===== src/rtl/pipe_skid_if.sv =====
// Handshake bundle for one elastic pipeline stage boundary.
interface pipe_skid_if #(
  parameter int unsigned CTRL_W = 5,
  parameter int unsigned DATA_W = 97,
  parameter int unsigned REG_W  = 5
);
  logic              flush;
  logic              in_valid;
  logic              in_ready;
  logic [CTRL_W-1:0] in_ctrl;
  logic [DATA_W-1:0] in_data;
  logic [REG_W-1:0]  in_dest;
  logic              out_valid;
  logic              out_ready;
  logic [CTRL_W-1:0] out_ctrl;
  logic [DATA_W-1:0] out_data;
  logic [REG_W-1:0]  out_dest;
  logic              fwd_valid;
  logic [REG_W-1:0]  fwd_dest;
  logic [1:0]        occupancy;

  // Producer/consumer side that drives the stage and observes it.
  modport master (
    output flush, in_valid, in_ctrl, in_data, in_dest, out_ready,
    input  in_ready, out_valid, out_ctrl, out_data, out_dest,
           fwd_valid, fwd_dest, occupancy
  );

  // The stage register itself.
  modport slave (
    input  flush, in_valid, in_ctrl, in_data, in_dest, out_ready,
    output in_ready, out_valid, out_ctrl, out_data, out_dest,
           fwd_valid, fwd_dest, occupancy
  );
endinterface


===== src/rtl/pipe_skid_reg.sv =====
// Elastic pipeline stage register with optional two-entry skid buffer,
// synchronous flush and a forwarding tap for the hazard unit.
module pipe_skid_reg #(
  parameter int unsigned CTRL_W = 5,
  parameter int unsigned DATA_W = 97,
  parameter int unsigned REG_W  = 5,
  parameter int unsigned SKID   = 1
) (
  input  logic clk,
  input  logic reset,
  pipe_skid_if.slave bus
);

  localparam bit HAS_SKID = (SKID != 0);

  logic              head_valid_q, head_valid_d;
  logic [CTRL_W-1:0] head_ctrl_q,  head_ctrl_d;
  logic [DATA_W-1:0] head_data_q,  head_data_d;
  logic [REG_W-1:0]  head_dest_q,  head_dest_d;
  logic              skid_valid_q, skid_valid_d;
  logic [CTRL_W-1:0] skid_ctrl_q,  skid_ctrl_d;
  logic [DATA_W-1:0] skid_data_q,  skid_data_d;
  logic [REG_W-1:0]  skid_dest_q,  skid_dest_d;

  logic accept_c;
  logic release_c;

  // With a skid entry in_ready comes straight from a register; without one it
  // must look at out_ready to keep full throughput.
  assign bus.in_ready = HAS_SKID ? !skid_valid_q : (!head_valid_q || bus.out_ready);
  assign accept_c     = bus.in_valid && bus.in_ready;
  assign release_c    = head_valid_q && bus.out_ready;

  // Head drives the outputs; ctrl is gated so a bubble never writes anything.
  assign bus.out_valid = head_valid_q;
  assign bus.out_ctrl  = head_valid_q ? head_ctrl_q : '0;
  assign bus.out_data  = head_data_q;
  assign bus.out_dest  = head_dest_q;
  assign bus.fwd_valid = head_valid_q && head_ctrl_q[0];
  assign bus.fwd_dest  = head_dest_q;
  assign bus.occupancy = 2'({1'b0, head_valid_q}) + 2'({1'b0, skid_valid_q});

  // Next-state: flush first, then refill head from skid or input, else park in skid.
  always_comb begin
    head_valid_d = head_valid_q;
    head_ctrl_d  = head_ctrl_q;
    head_data_d  = head_data_q;
    head_dest_d  = head_dest_q;
    skid_valid_d = skid_valid_q;
    skid_ctrl_d  = skid_ctrl_q;
    skid_data_d  = skid_data_q;
    skid_dest_d  = skid_dest_q;

    if (bus.flush) begin
      head_valid_d = 1'b0;
      head_ctrl_d  = '0;
      skid_valid_d = 1'b0;
      skid_ctrl_d  = '0;
    end else if (!head_valid_q || release_c) begin
      if (skid_valid_q) begin
        head_valid_d = 1'b1;
        head_ctrl_d  = skid_ctrl_q;
        head_data_d  = skid_data_q;
        head_dest_d  = skid_dest_q;
        skid_valid_d = 1'b0;
      end else if (accept_c) begin
        head_valid_d = 1'b1;
        head_ctrl_d  = bus.in_ctrl;
        head_data_d  = bus.in_data;
        head_dest_d  = bus.in_dest;
      end else begin
        head_valid_d = 1'b0;
      end
    end else if (HAS_SKID && accept_c) begin
      skid_valid_d = 1'b1;
      skid_ctrl_d  = bus.in_ctrl;
      skid_data_d  = bus.in_data;
      skid_dest_d  = bus.in_dest;
    end
  end

  // Entry registers; reset clears everything without waiting for a clock.
  always_ff @(posedge clk or negedge reset) begin
    if (!reset) begin
      head_valid_q <= 1'b0;
      head_ctrl_q  <= '0;
      head_data_q  <= '0;
      head_dest_q  <= '0;
      skid_valid_q <= 1'b0;
      skid_ctrl_q  <= '0;
      skid_data_q  <= '0;
      skid_dest_q  <= '0;
    end else begin
      head_valid_q <= head_valid_d;
      head_ctrl_q  <= head_ctrl_d;
      head_data_q  <= head_data_d;
      head_dest_q  <= head_dest_d;
      skid_valid_q <= skid_valid_d;
      skid_ctrl_q  <= skid_ctrl_d;
      skid_data_q  <= skid_data_d;
      skid_dest_q  <= skid_dest_d;
    end
  end

endmodule


===== src/flat_wrapper.sv =====
// flat-port wrapper written by rule: the top's interface ports become plain ports
module pipe_skid_reg_flat 
#(
  parameter int unsigned CTRL_W = 5,
  parameter int unsigned DATA_W = 97,
  parameter int unsigned REG_W  = 5,
  parameter int unsigned SKID   = 1
)
  (clk, reset, bus_flush, bus_in_valid, bus_in_ctrl, bus_in_data, bus_in_dest, bus_out_ready, bus_in_ready, bus_out_valid, bus_out_ctrl, bus_out_data, bus_out_dest, bus_fwd_valid, bus_fwd_dest, bus_occupancy);
  pipe_skid_if #(.CTRL_W(CTRL_W), .DATA_W(DATA_W), .REG_W(REG_W)) bus_i ();
  input  logic clk;
  input  logic reset;
  input wire logic [$bits(bus_i.flush)-1:0] bus_flush;
  input wire logic [$bits(bus_i.in_valid)-1:0] bus_in_valid;
  input wire logic [$bits(bus_i.in_ctrl)-1:0] bus_in_ctrl;
  input wire logic [$bits(bus_i.in_data)-1:0] bus_in_data;
  input wire logic [$bits(bus_i.in_dest)-1:0] bus_in_dest;
  input wire logic [$bits(bus_i.out_ready)-1:0] bus_out_ready;
  output wire logic [$bits(bus_i.in_ready)-1:0] bus_in_ready;
  output wire logic [$bits(bus_i.out_valid)-1:0] bus_out_valid;
  output wire logic [$bits(bus_i.out_ctrl)-1:0] bus_out_ctrl;
  output wire logic [$bits(bus_i.out_data)-1:0] bus_out_data;
  output wire logic [$bits(bus_i.out_dest)-1:0] bus_out_dest;
  output wire logic [$bits(bus_i.fwd_valid)-1:0] bus_fwd_valid;
  output wire logic [$bits(bus_i.fwd_dest)-1:0] bus_fwd_dest;
  output wire logic [$bits(bus_i.occupancy)-1:0] bus_occupancy;
  assign bus_i.flush = bus_flush;
  assign bus_i.in_valid = bus_in_valid;
  assign bus_i.in_ctrl = bus_in_ctrl;
  assign bus_i.in_data = bus_in_data;
  assign bus_i.in_dest = bus_in_dest;
  assign bus_i.out_ready = bus_out_ready;
  assign bus_in_ready = bus_i.in_ready;
  assign bus_out_valid = bus_i.out_valid;
  assign bus_out_ctrl = bus_i.out_ctrl;
  assign bus_out_data = bus_i.out_data;
  assign bus_out_dest = bus_i.out_dest;
  assign bus_fwd_valid = bus_i.fwd_valid;
  assign bus_fwd_dest = bus_i.fwd_dest;
  assign bus_occupancy = bus_i.occupancy;
  pipe_skid_reg #(.CTRL_W(CTRL_W), .DATA_W(DATA_W), .REG_W(REG_W), .SKID(SKID)) u_core (.clk(clk), .reset(reset), .bus(bus_i));
endmodule

===== config.mk =====
export PLATFORM = asap7
export DESIGN_NAME = pipe_skid_reg_flat
export DESIGN_NICKNAME = d
export VERILOG_FILES = /design/src/rtl/pipe_skid_if.sv /design/src/rtl/pipe_skid_reg.sv /design/src/flat_wrapper.sv
export SDC_FILE = /design/constraint.sdc
export NUM_CORES = 1
export LEC_CHECK = 0
export BUFFER_PORTS_ARGS = -buffer_cell BUFx2_ASAP7_75t_R
export CORE_MARGIN = 1.5
export CORE_UTILIZATION = 53
export CORNER = WC
export DETAILED_ROUTE_END_ITERATION = 7
export GPL_ROUTABILITY_DRIVEN = 0
export PLACE_DENSITY = 0.9
export RECOVER_POWER = 25
export SYNTH_ARGS = -nofsm -noshare
export SYNTH_HDL_FRONTEND = slang
export SYNTH_SLANG_ARGS = --single-unit

===== constraint.sdc =====
# times in ps, capacitances in fF
create_clock -name clk -period 510 [get_ports clk]
set_clock_uncertainty 15 [all_clocks]
set_input_delay 76.5 -clock clk [delete_from_list [all_inputs] [get_ports clk]]
set_output_delay 76.5 -clock clk [all_outputs]
set_load 2 [all_outputs]

==> results of run 1 <==
-- flip-flops by register name, summed over array words and instances (netlist names) --
name / cells
u_core.skid_ctrl_q: 5
u_core.bus.out_data: 97
u_core.skid_data_q: 97
u_core.head_ctrl_q: 5
u_core.skid_dest_q: 5
u_core.bus.out_valid: 1
u_core.bus.fwd_dest: 5
u_core.skid_valid_q: 1
-- final cells by class --
| class | count | area, sq um |
|---|---|---|
| clock buffer | 38 | 5.54 |
| fill | 1125 | 79.7 |
| inverter | 111 | 4.86 |
| multi-input combinational | 549 | 56.2 |
| sequential | 216 | 81.9 |
| tap | 124 | 3.62 |
| tie | 216 | 9.45 |
| timing repair buffer | 530 | 40.7 |
-- layout by cell type, fill, tap and decap left out --
| cell type | instances |
|---|---|
| BUFx2 | 519 |
| DFFASRHQNx1 | 216 |
| TIEHIx1 | 216 |
| NAND2x1 | 210 |
| INVx1 | 111 |
| OA21x2 | 110 |
| OA211x2 | 103 |
| AOI21x1 | 101 |
| BUFx8 | 26 |
| BUFx6f | 8 |
| NOR2x1 | 7 |
| AO22x1 | 5 |
| OAI22x1 | 5 |
| OR2x2 | 3 |
| BUFx4 | 3 |
| BUFx16f | 3 |
| BUFx5 | 3 |
| BUFx3 | 3 |
| BUFx10 | 2 |
| XOR2x2 | 1 |
| OR3x1 | 1 |
| OR2x4 | 1 |
| NAND2x2 | 1 |
| AO21x1 | 1 |
| BUFx24 | 1 |
-- worst max-delay path by stage --
stage	slack [ps]	endpoint	cells past startpoint
final	-4	u_core.bus.fwd_dest[2]	6
after detailed placement	57	u_core.bus.out_data[88]	5
after CTS	0.05	bus_occupancy[0]	3
after global routing	-11	bus_occupancy[0]	3
after global placement	59	u_core.bus.out_data[91]	5
after floorplan	74	u_core.bus.out_data[20]	7
-- routing by layer --
layer	part of all wire	up-vias
M1	-	4296
M2	0.30	6504
M3	0.51	1111
M4	0.13	177
M5	0.054	0
M6	0	0
M7	0	-
-- per-stage QoR --
stage	setup TNS [ps]	total power [mW]	cell area, sq um
4_1_cts	0	1.12	199
3_3_place_gp	0	0.808	176
5_1_grt	-81.4	1.17	202
3_5_place_dp	0	0.815	176
6_report	-11.5	1.13	202
2_1_floorplan	0	0.734	160
-- worst reg2reg max path, stage delays in order (launching register included) --
cell and delay [ps]:
DFFASRHQNx1 123, BUFx2 50, BUFx2 32, BUFx8 65, NAND2x1 98, OA211x2 69, AOI21x1 21
-- synthesized netlist by cell type (all sizes together) (4+ instances only) --
cell,count,area share
DFFASRHQN,216,0.54
NAND2,211,0.12
INV,111,0.032
OA21,110,0.074
OA211,103,0.080
AOI21,101,0.078
BUF,77,0.052
NOR2,7,0.0041
AO22,5,0.0043
OAI22,5,0.0048
OR2,4,0.0023
-- timing repair --
item	4_1_cts	5_1_grt
hold buffers	227	41
pin swaps	0	0
setup buffers	4	2
hold endpoints to repair	293	52
cloned	2	1
endpoints found under the setup margin	3	34
-- report_power, final --
part	internal, mW	switching, mW	leakage [nW]
Clock	0.157	0.129	100
Combinational	0.162	0.142	1250
Sequential	0.476	0.0635	579
-- logic make-up after synthesis --
family / after synthesis / synth area share
flops: 216 / 0.543
compound gates: 325 / 0.242
buf+inv: 188 / 0.0841
simple gates: 223 / 0.130
other cells: 1 / 0.000290
xor+xnor: 1 / 0.00106
==> results_dict.tcl, run 1 <==
set metrics [dict create \
    ys_seq_area_frac 0.543 \
    timing.hold.ws_ps 6.32 \
    timing.fmax_mhz 1950 \
    crit_buf_inv 3 \
    worstHoldEndpoint "u_core.head_ctrl_q[2]" \
    worst_path_largest_cell_delay_ps 123 \
    powerDensity_nw_per_um2 5600 \
    cts_sinks 216 \
    postRouteAntennaNets 0 \
    drt-pass1-iter-count 4 \
    p_leak_nw 1930 \
    grt_pass1_wl_um 5660 \
    hold_violations 0 \
    crit_start "u_core.skid_valid_q" \
    wl_m4_um 508 \
    synthArstFlopShare 1.00 \
    place_ws_ps 56.9 \
    syn_inst 954 \
    crit_chain "BUFx2 > BUFx2 > BUFx8 > NAND2x1 > OA211x2 > AOI21x1" \
    clk_pin_slew_worst_paths_ps 22 \
    h-tree-depth 1 \
    ys.flop_type "DFFASRHQNx1" \
    holdCritStartpoint "bus_in_ctrl[2]" \
    post-route-min-period_ps 514 \
    clk_latency_ps 141 \
    first_global_vias 11100 \
    peakVddDrop_mv 2.90 \
    utilization 0.717 \
    rrSetupSlack_ps -4 \
    grt_busiest_layer "M2" \
    drt-m2-wl_um 1150 \
    end_kind "register" \
    violations "max-slew violations, negative setup slack" \
    drive_above_1_share 0.474 \
    finalWirelength_um 3770 \
    cp_slowest_cell "DFFASRHQNx1" \
    diodes 0 \
    avgRoutedWirePerCell_um 2.11 \
    use_m2 0.239 \
    finalNonFillerCells 1784 \
    synthToLayoutAreaGrowth_pct 34.1 \
    min_path_cells 5 \
    r2r-end "u_core.bus.fwd_dest[2]" \
    port_buffers 228 \
    setup_viol 4 \
    cts_buffer_depth 3 \
    worst_slew_pin_slew_ps 543 \
    critPathRequiredTime_ps 594 \
    route.detailed.drc 0 \
    cp.arrival_ps 598 \
    critPathLaunchType "register" \
    crit_top_cell "BUFx2" \
    wl_m3_um 1910 \
    cts_made_buffers 26 \
    dieArea_sq_um 395 \
    ys_types 20 \
    r2r_cells 6 \
    grt.total_usage 0.109 \
    worstSetupPathType "reg -> reg" \
    drt_iter0_markers 332 \
    fin_crit_sh 1.01 \
    chipHeight_um 19.9 \
    synth_seq_cells 216 \
    status "complete, but fails checks" \
    critPathMaxFanout 86 \
    max_slew_margin -0.695 \
    grt_start_max_net_pins 88 \
    dp_cells 1469 \
    max-cap-violations 0 \
    vias_per_cell 6.78 \
    initial_core_util 0.535 \
    drv_slew 78 \
    reg2reg_from "u_core.skid_valid_q" \
    dp_hpwl_um 2240 \
    die_w_um 19.9 \
    path_delay_family "buffers and inverters" \
    vias 12100 \
    cts_tree "built" \
    rows 62 \
    synth_area_sq_um 151 \
    gr-usage-m3 0.232 \
    hold_path.class "in -> reg" \
    top_level_ports 229 \
    clockRootBuffer "BUFx4" \
    fin_ws_ps -4.08 \
    coreArea_sq_um 282 \
    layout.nets 1762 \
    avgSynthCellArea_sq_um 0.158 \
    grt_overflow 0 \
    grt_util_m4 0.0266 \
    yosysWarnings 1 \
    rsz0062_at_grt "true" \
]
Note: power is estimated with default switching activity, not from simulation.
==> run 2: changes to the inputs <==
CELL_PAD_IN_SITES_DETAIL_PLACEMENT = 0   (was unset)
CELL_PAD_IN_SITES_GLOBAL_PLACEMENT = 1   (was unset)
CORE_MARGIN = 1   (was 1.5)
CORE_UTILIZATION = 46   (was 53)
PLACE_DENSITY = 0.95   (was 0.9)
==> results_dict.tcl, run 2 (synthesis gave the netlist of run 1 again) <==
set metrics [dict create \
    clk_latency_ps 141 \
    rsz0062_at_grt "false" \
    worstSetupPathType "reg -> out" \
    first_global_vias 10800 \
    hold_violations 0 \
    port_buffers 228 \
    chipHeight_um 20.1 \
    powerDensity_nw_per_um2 5700 \
    clk_pin_slew_worst_paths_ps 23 \
    coreArea_sq_um 321 \
    cts_made_buffers 27 \
    dieArea_sq_um 404 \
    path_delay_family "flip-flops" \
    rows 66 \
    drt_iter0_markers 350 \
    fin_crit_sh 0.953 \
    h-tree-depth 1 \
    cts_sinks 216 \
    peakVddDrop_mv 1.74 \
    violations "max-slew violations" \
    crit_buf_inv 2 \
    die_w_um 20.1 \
    clockRootBuffer "BUFx4" \
    post_dp_cell_area_sq_um 175 \
    cts_tree "built" \
    diodes 0 \
    grt.total_usage 0.0975 \
    max_slew_margin -0.0514 \
    final_cell_mix "BUFx2, DFFASRHQNx1, TIEHIx1" \
    cp.arrival_ps 395 \
    layout.nets 1742 \
    vias_per_cell 6.55 \
    postRouteAntennaNets 0 \
    intPower_mw 0.817 \
    p_leak_nw 1890 \
    status "complete, but fails checks" \
    worst_path_largest_cell_delay_ps 110 \
    cp_slowest_cell "DFFASRHQNx1" \
    crit_chain "BUFx3 > XOR2x2 > BUFx2" \
    initial_core_util 0.469 \
    finalWirelength_um 3350 \
    setup_viol 0 \
    dp_hpwl_um 2080 \
    worst_slew_pin_slew_ps 336 \
    vias 11600 \
    switchingPower_mw 0.328 \
    final_common_cell "BUFx2" \
    synthToLayoutAreaGrowth_pct 33.3 \
    timing.fmax_mhz 2060 \
    stdcell_area_sq_um 201 \
    route.detailed.drc 0 \
    grt_pass1_wl_um 5320 \
    hold_path.class "in -> reg" \
    critPathRequiredTime_ps 419 \
    clockPowerShare 0.273 \
    switching_share 0.286 \
    post-route-min-period_ps 486 \
    fill_cells 1563 \
    p_total_mw 1.15 \
    critPathMaxFanout 7 \
    seqPwrFrac 0.469 \
    drv_slew 52 \
    drive_above_1_share 0.469 \
    cts_buffer_depth 3 \
    p_comb_frac 0.259 \
    grt_overflow 0 \
    top_level_ports 229 \
    max-cap-violations 0 \
    drt-pass1-iter-count 4 \
    tns_ps 0 \
    avgRoutedWirePerCell_um 1.89 \
    end_kind "primary output" \
    critPathLaunchType "register" \
    grt_start_max_net_pins 92 \
]
==> run 2: cell count changes in the layout (fill, tap and decap cells not counted) <==
cell     delta
BUFx2      -17
BUFx4       +2
BUFx8       +5
BUFx5       +2
BUFx16f     -3
BUFx12      +1
OR2x2       +1
BUFx3       +1
BUFx6f      -5
OR2x4       -1
BUFx10      -1
==> run 2: stage by stage <==
step           utilization  cells  hold WS (ps)  worst slack (ps)
4_1_cts              0.617   1743         0.308              2.95
5_1_grt              0.625   1777        0.0794              2.87
2_1_floorplan            -   1169          33.3              73.8
3_3_place_gp         0.544   1470          68.6              56.0
6_report             0.625   1777          6.61              23.7
3_5_place_dp         0.544   1470          68.5              46.2
==> run 2: worst paths after layout <==
check | startpoint | endpoint | slack (ps) | depth (start not counted)
min | bus_in_data[26] | u_core.bus.out_data[26] | 7 | 5
max in group asynchronous | reset | u_core.bus.out_data[27] | 306 | 4
max | u_core.bus.out_valid | bus_occupancy[0] | 24 | 3
min in group asynchronous | reset | u_core.bus.out_data[64] | 32 | 4
min reg2reg | u_core.bus.out_data[25] | u_core.bus.out_data[25] | 68 | 1
max reg2reg | u_core.skid_valid_q | u_core.bus.out_data[73] | 27 | 7
==> run 2: power groups by stage <==
stage / combinational (mW) / clock [mW] / sequential, mW
3_5_place_dp: 0.269 / 0 / 0.543
6_report: 0.297 / 0.313 / 0.537
3_3_place_gp: 0.265 / 0 / 0.542
4_1_cts: 0.293 / 0.316 / 0.537
5_1_grt: 0.312 / 0.330 / 0.543
2_1_floorplan: 0.199 / 0 / 0.535
==> run 2: cell type report <==
| type | instances | area, sq um | area share |
|---|---|---|---|
| sequential | 216 | 81.9 | 0.407 |
| timing repair buffer | 509 | 38.4 | 0.191 |
| clock buffer | 44 | 6.39 | 0.0318 |
| tie | 216 | 9.45 | 0.0470 |
| tap | 132 | 3.85 | 0.0191 |
| inverter | 111 | 4.86 | 0.0242 |
| multi-input combinational | 549 | 56.2 | 0.280 |
==> run 2: worst reg2reg max path, stage by stage (launching register included) <==
cell and delay (ps):
DFFASRHQNx1 87, BUFx6f 37, BUFx3 32, INVx1 26
OA211x2 57, BUFx8 67, OA211x2 99, AOI21x1 21
==> run 2: what timing repair did <==
item                                    CTS  global route
hold endpoints to repair                294            32
endpoints found under the setup margin    2             3
hold buffers                            227            30
pin swaps                                 0             1
cloned                                    0             2
setup buffers                             2             2
==> run 2: per-layer routing <==
| metal | vias to the layer above | track usage | wire length [um] |
|---|---|---|---|
| M1 | 4261 | - | - |
| M2 | 6366 | 0.242 | 1190 |
| M3 | 867 | 0.184 | 1590 |
| M4 | 146 | 0.0252 | 408 |
| M5 | 0 | 0.0302 | 158 |
| M6 | 0 | 0 | 0 |
| M7 | - | 0 | 0 |
==> run 3: changes to the inputs <==
clock period = 486 ps   (was 510 ps; I/O delays follow)
==> results_dict.tcl, run 3 (synthesis gave the netlist of run 1 again) <==
set metrics [dict create \
    clockRootBuffer "BUFx4" \
    diodes 0 \
    cts_buffer_depth 3 \
    hold_violations 0 \
    grt_pass1_wl_um 5570 \
    vias 12200 \
    violations "max-slew violations, negative setup slack" \
    place_ws_ps 22.7 \
    status "complete, but fails checks" \
    rows 66 \
    wl_m4_um 452 \
    p_total_mw 1.21 \
    h-tree-depth 1 \
    fin_crit_sh 1.03 \
    dieArea_sq_um 404 \
    cts_made_buffers 27 \
    vias_per_cell 6.52 \
    dp_hpwl_um 2120 \
    wl_m3_um 1820 \
    avgRoutedWirePerCell_um 1.96 \
    multi_input_area_sq_um 56.2 \
    cp.arrival_ps 585 \
    clk_pin_slew_worst_paths_ps 22 \
    max_slew_margin -0.163 \
    finalWirelength_um 3650 \
    drive_above_1_share 0.497 \
    end_kind "register" \
    drt-m2-wl_um 1230 \
    max-cap-violations 0 \
    first_global_vias 11200 \
    post-route-min-period_ps 501 \
    critPathMaxFanout 70 \
    die_w_um 20.1 \
    grt.total_usage 0.103 \
    final_cell_mix "BUFx2, DFFASRHQNx1, TIEHIx1" \
    initial_core_util 0.469 \
    rsz0062_at_grt "true" \
    grt_start_max_net_pins 71 \
    worstSetupPathType "reg -> reg" \
    route.detailed.drc 0 \
    drv_slew 110 \
    grt_overflow 0 \
    worst_slew_pin_slew_ps 372 \
    final_common_cell "BUFx2" \
    ff_latch_area_sq_um 81.9 \
    chipHeight_um 20.1 \
    layout.nets 1830 \
    synthToLayoutAreaGrowth_pct 38.6 \
    port_buffers 228 \
    timing.fmax_mhz 2000 \
    coreArea_sq_um 321 \
    p_leak_nw 2040 \
    peakVddDrop_mv 1.77 \
    drt_iter0_markers 385 \
    clk_latency_ps 140 \
    powerDensity_nw_per_um2 5810 \
    postRouteAntennaNets 0 \
    critPathRequiredTime_ps 570 \
    fin_ws_ps -15.2 \
    cts_sinks 216 \
    fill_cells 1464 \
    cts_tree "built" \
    hold_path.class "in -> reg" \
    top_level_ports 229 \
    drt-pass1-iter-count 4 \
    critPathLaunchType "register" \
    setup_viol 30 \
]
## run 3: what timing repair did
item,CTS,global route
setup buffers,8,3
hold buffers,247,78
hold endpoints to repair,270,87
gates cloned,5,1
endpoints found under the setup margin,5,197
## run 3: worst paths after layout
kind / from / endpoint / slack (ps) / cells past startpoint
min: bus_in_data[49] / u_core.bus.out_data[49] / 7 / 5
max: u_core.skid_valid_q / u_core.bus.out_data[96] / -15 / 7
min in group asynchronous: reset / u_core.skid_data_q[86] / 33 / 4
max in group asynchronous: reset / u_core.bus.out_data[54] / 270 / 4
min reg2reg: u_core.bus.out_data[46] / u_core.bus.out_data[46] / 69 / 1
max reg2reg: u_core.skid_valid_q / u_core.bus.out_data[96] / -15 / 7
## run 3: final cells by class
class	instances	share of cell area
inverters	111	0.0232
repair buffers	597	0.223
clock buffers	45	0.0301
well taps	132	0.0184
multi-input cells	549	0.269
flip-flops and latches	216	0.392
tie cells	216	0.0452
## run 3: per-layer routing
metal | global-route usage | part of all wire | vias to the layer above
M4 | 0.0240 | 0.12 | 156
M7 | 0 | 0 | -
M6 | 0 | 0 | 0
M3 | 0.202 | 0.50 | 953
M1 | - | - | 4438
M2 | 0.250 | 0.34 | 6612
M5 | 0.0292 | 0.041 | 0
## run 3: through the flow
| step | util | cells | TNS, ps | hold slack [ps] | area, sq um |
|---|---|---|---|---|---|
| CTS | 0.631 | 1785 | -392 | 0.0287 | 203 |
| finish | 0.651 | 1866 | -240 | 6.60 | 209 |
| floorplan | - | 1169 | 0 | 29.7 | 160 |
| global route | 0.651 | 1866 | -853 | -2.92 | 209 |
| global placement | 0.548 | 1480 | 0 | 68.6 | 176 |
| detailed placement | 0.548 | 1480 | 0 | 69.1 | 176 |
## run 3: where the power goes
group / total (mW) / internal, mW / switching, mW
clock network: 0.325 / 0.185 / 0.140
logic: 0.324 / 0.176 / 0.147
registers: 0.565 / 0.500 / 0.0652
## run 3: critical path, stage by stage (launching register included)
cell and delay, ps:
DFFASRHQNx1 119, BUFx3 45, BUFx2 30, INVx1 18
OA211x2 61, BUFx12f 42, OA211x2 83, AOI21x1 20
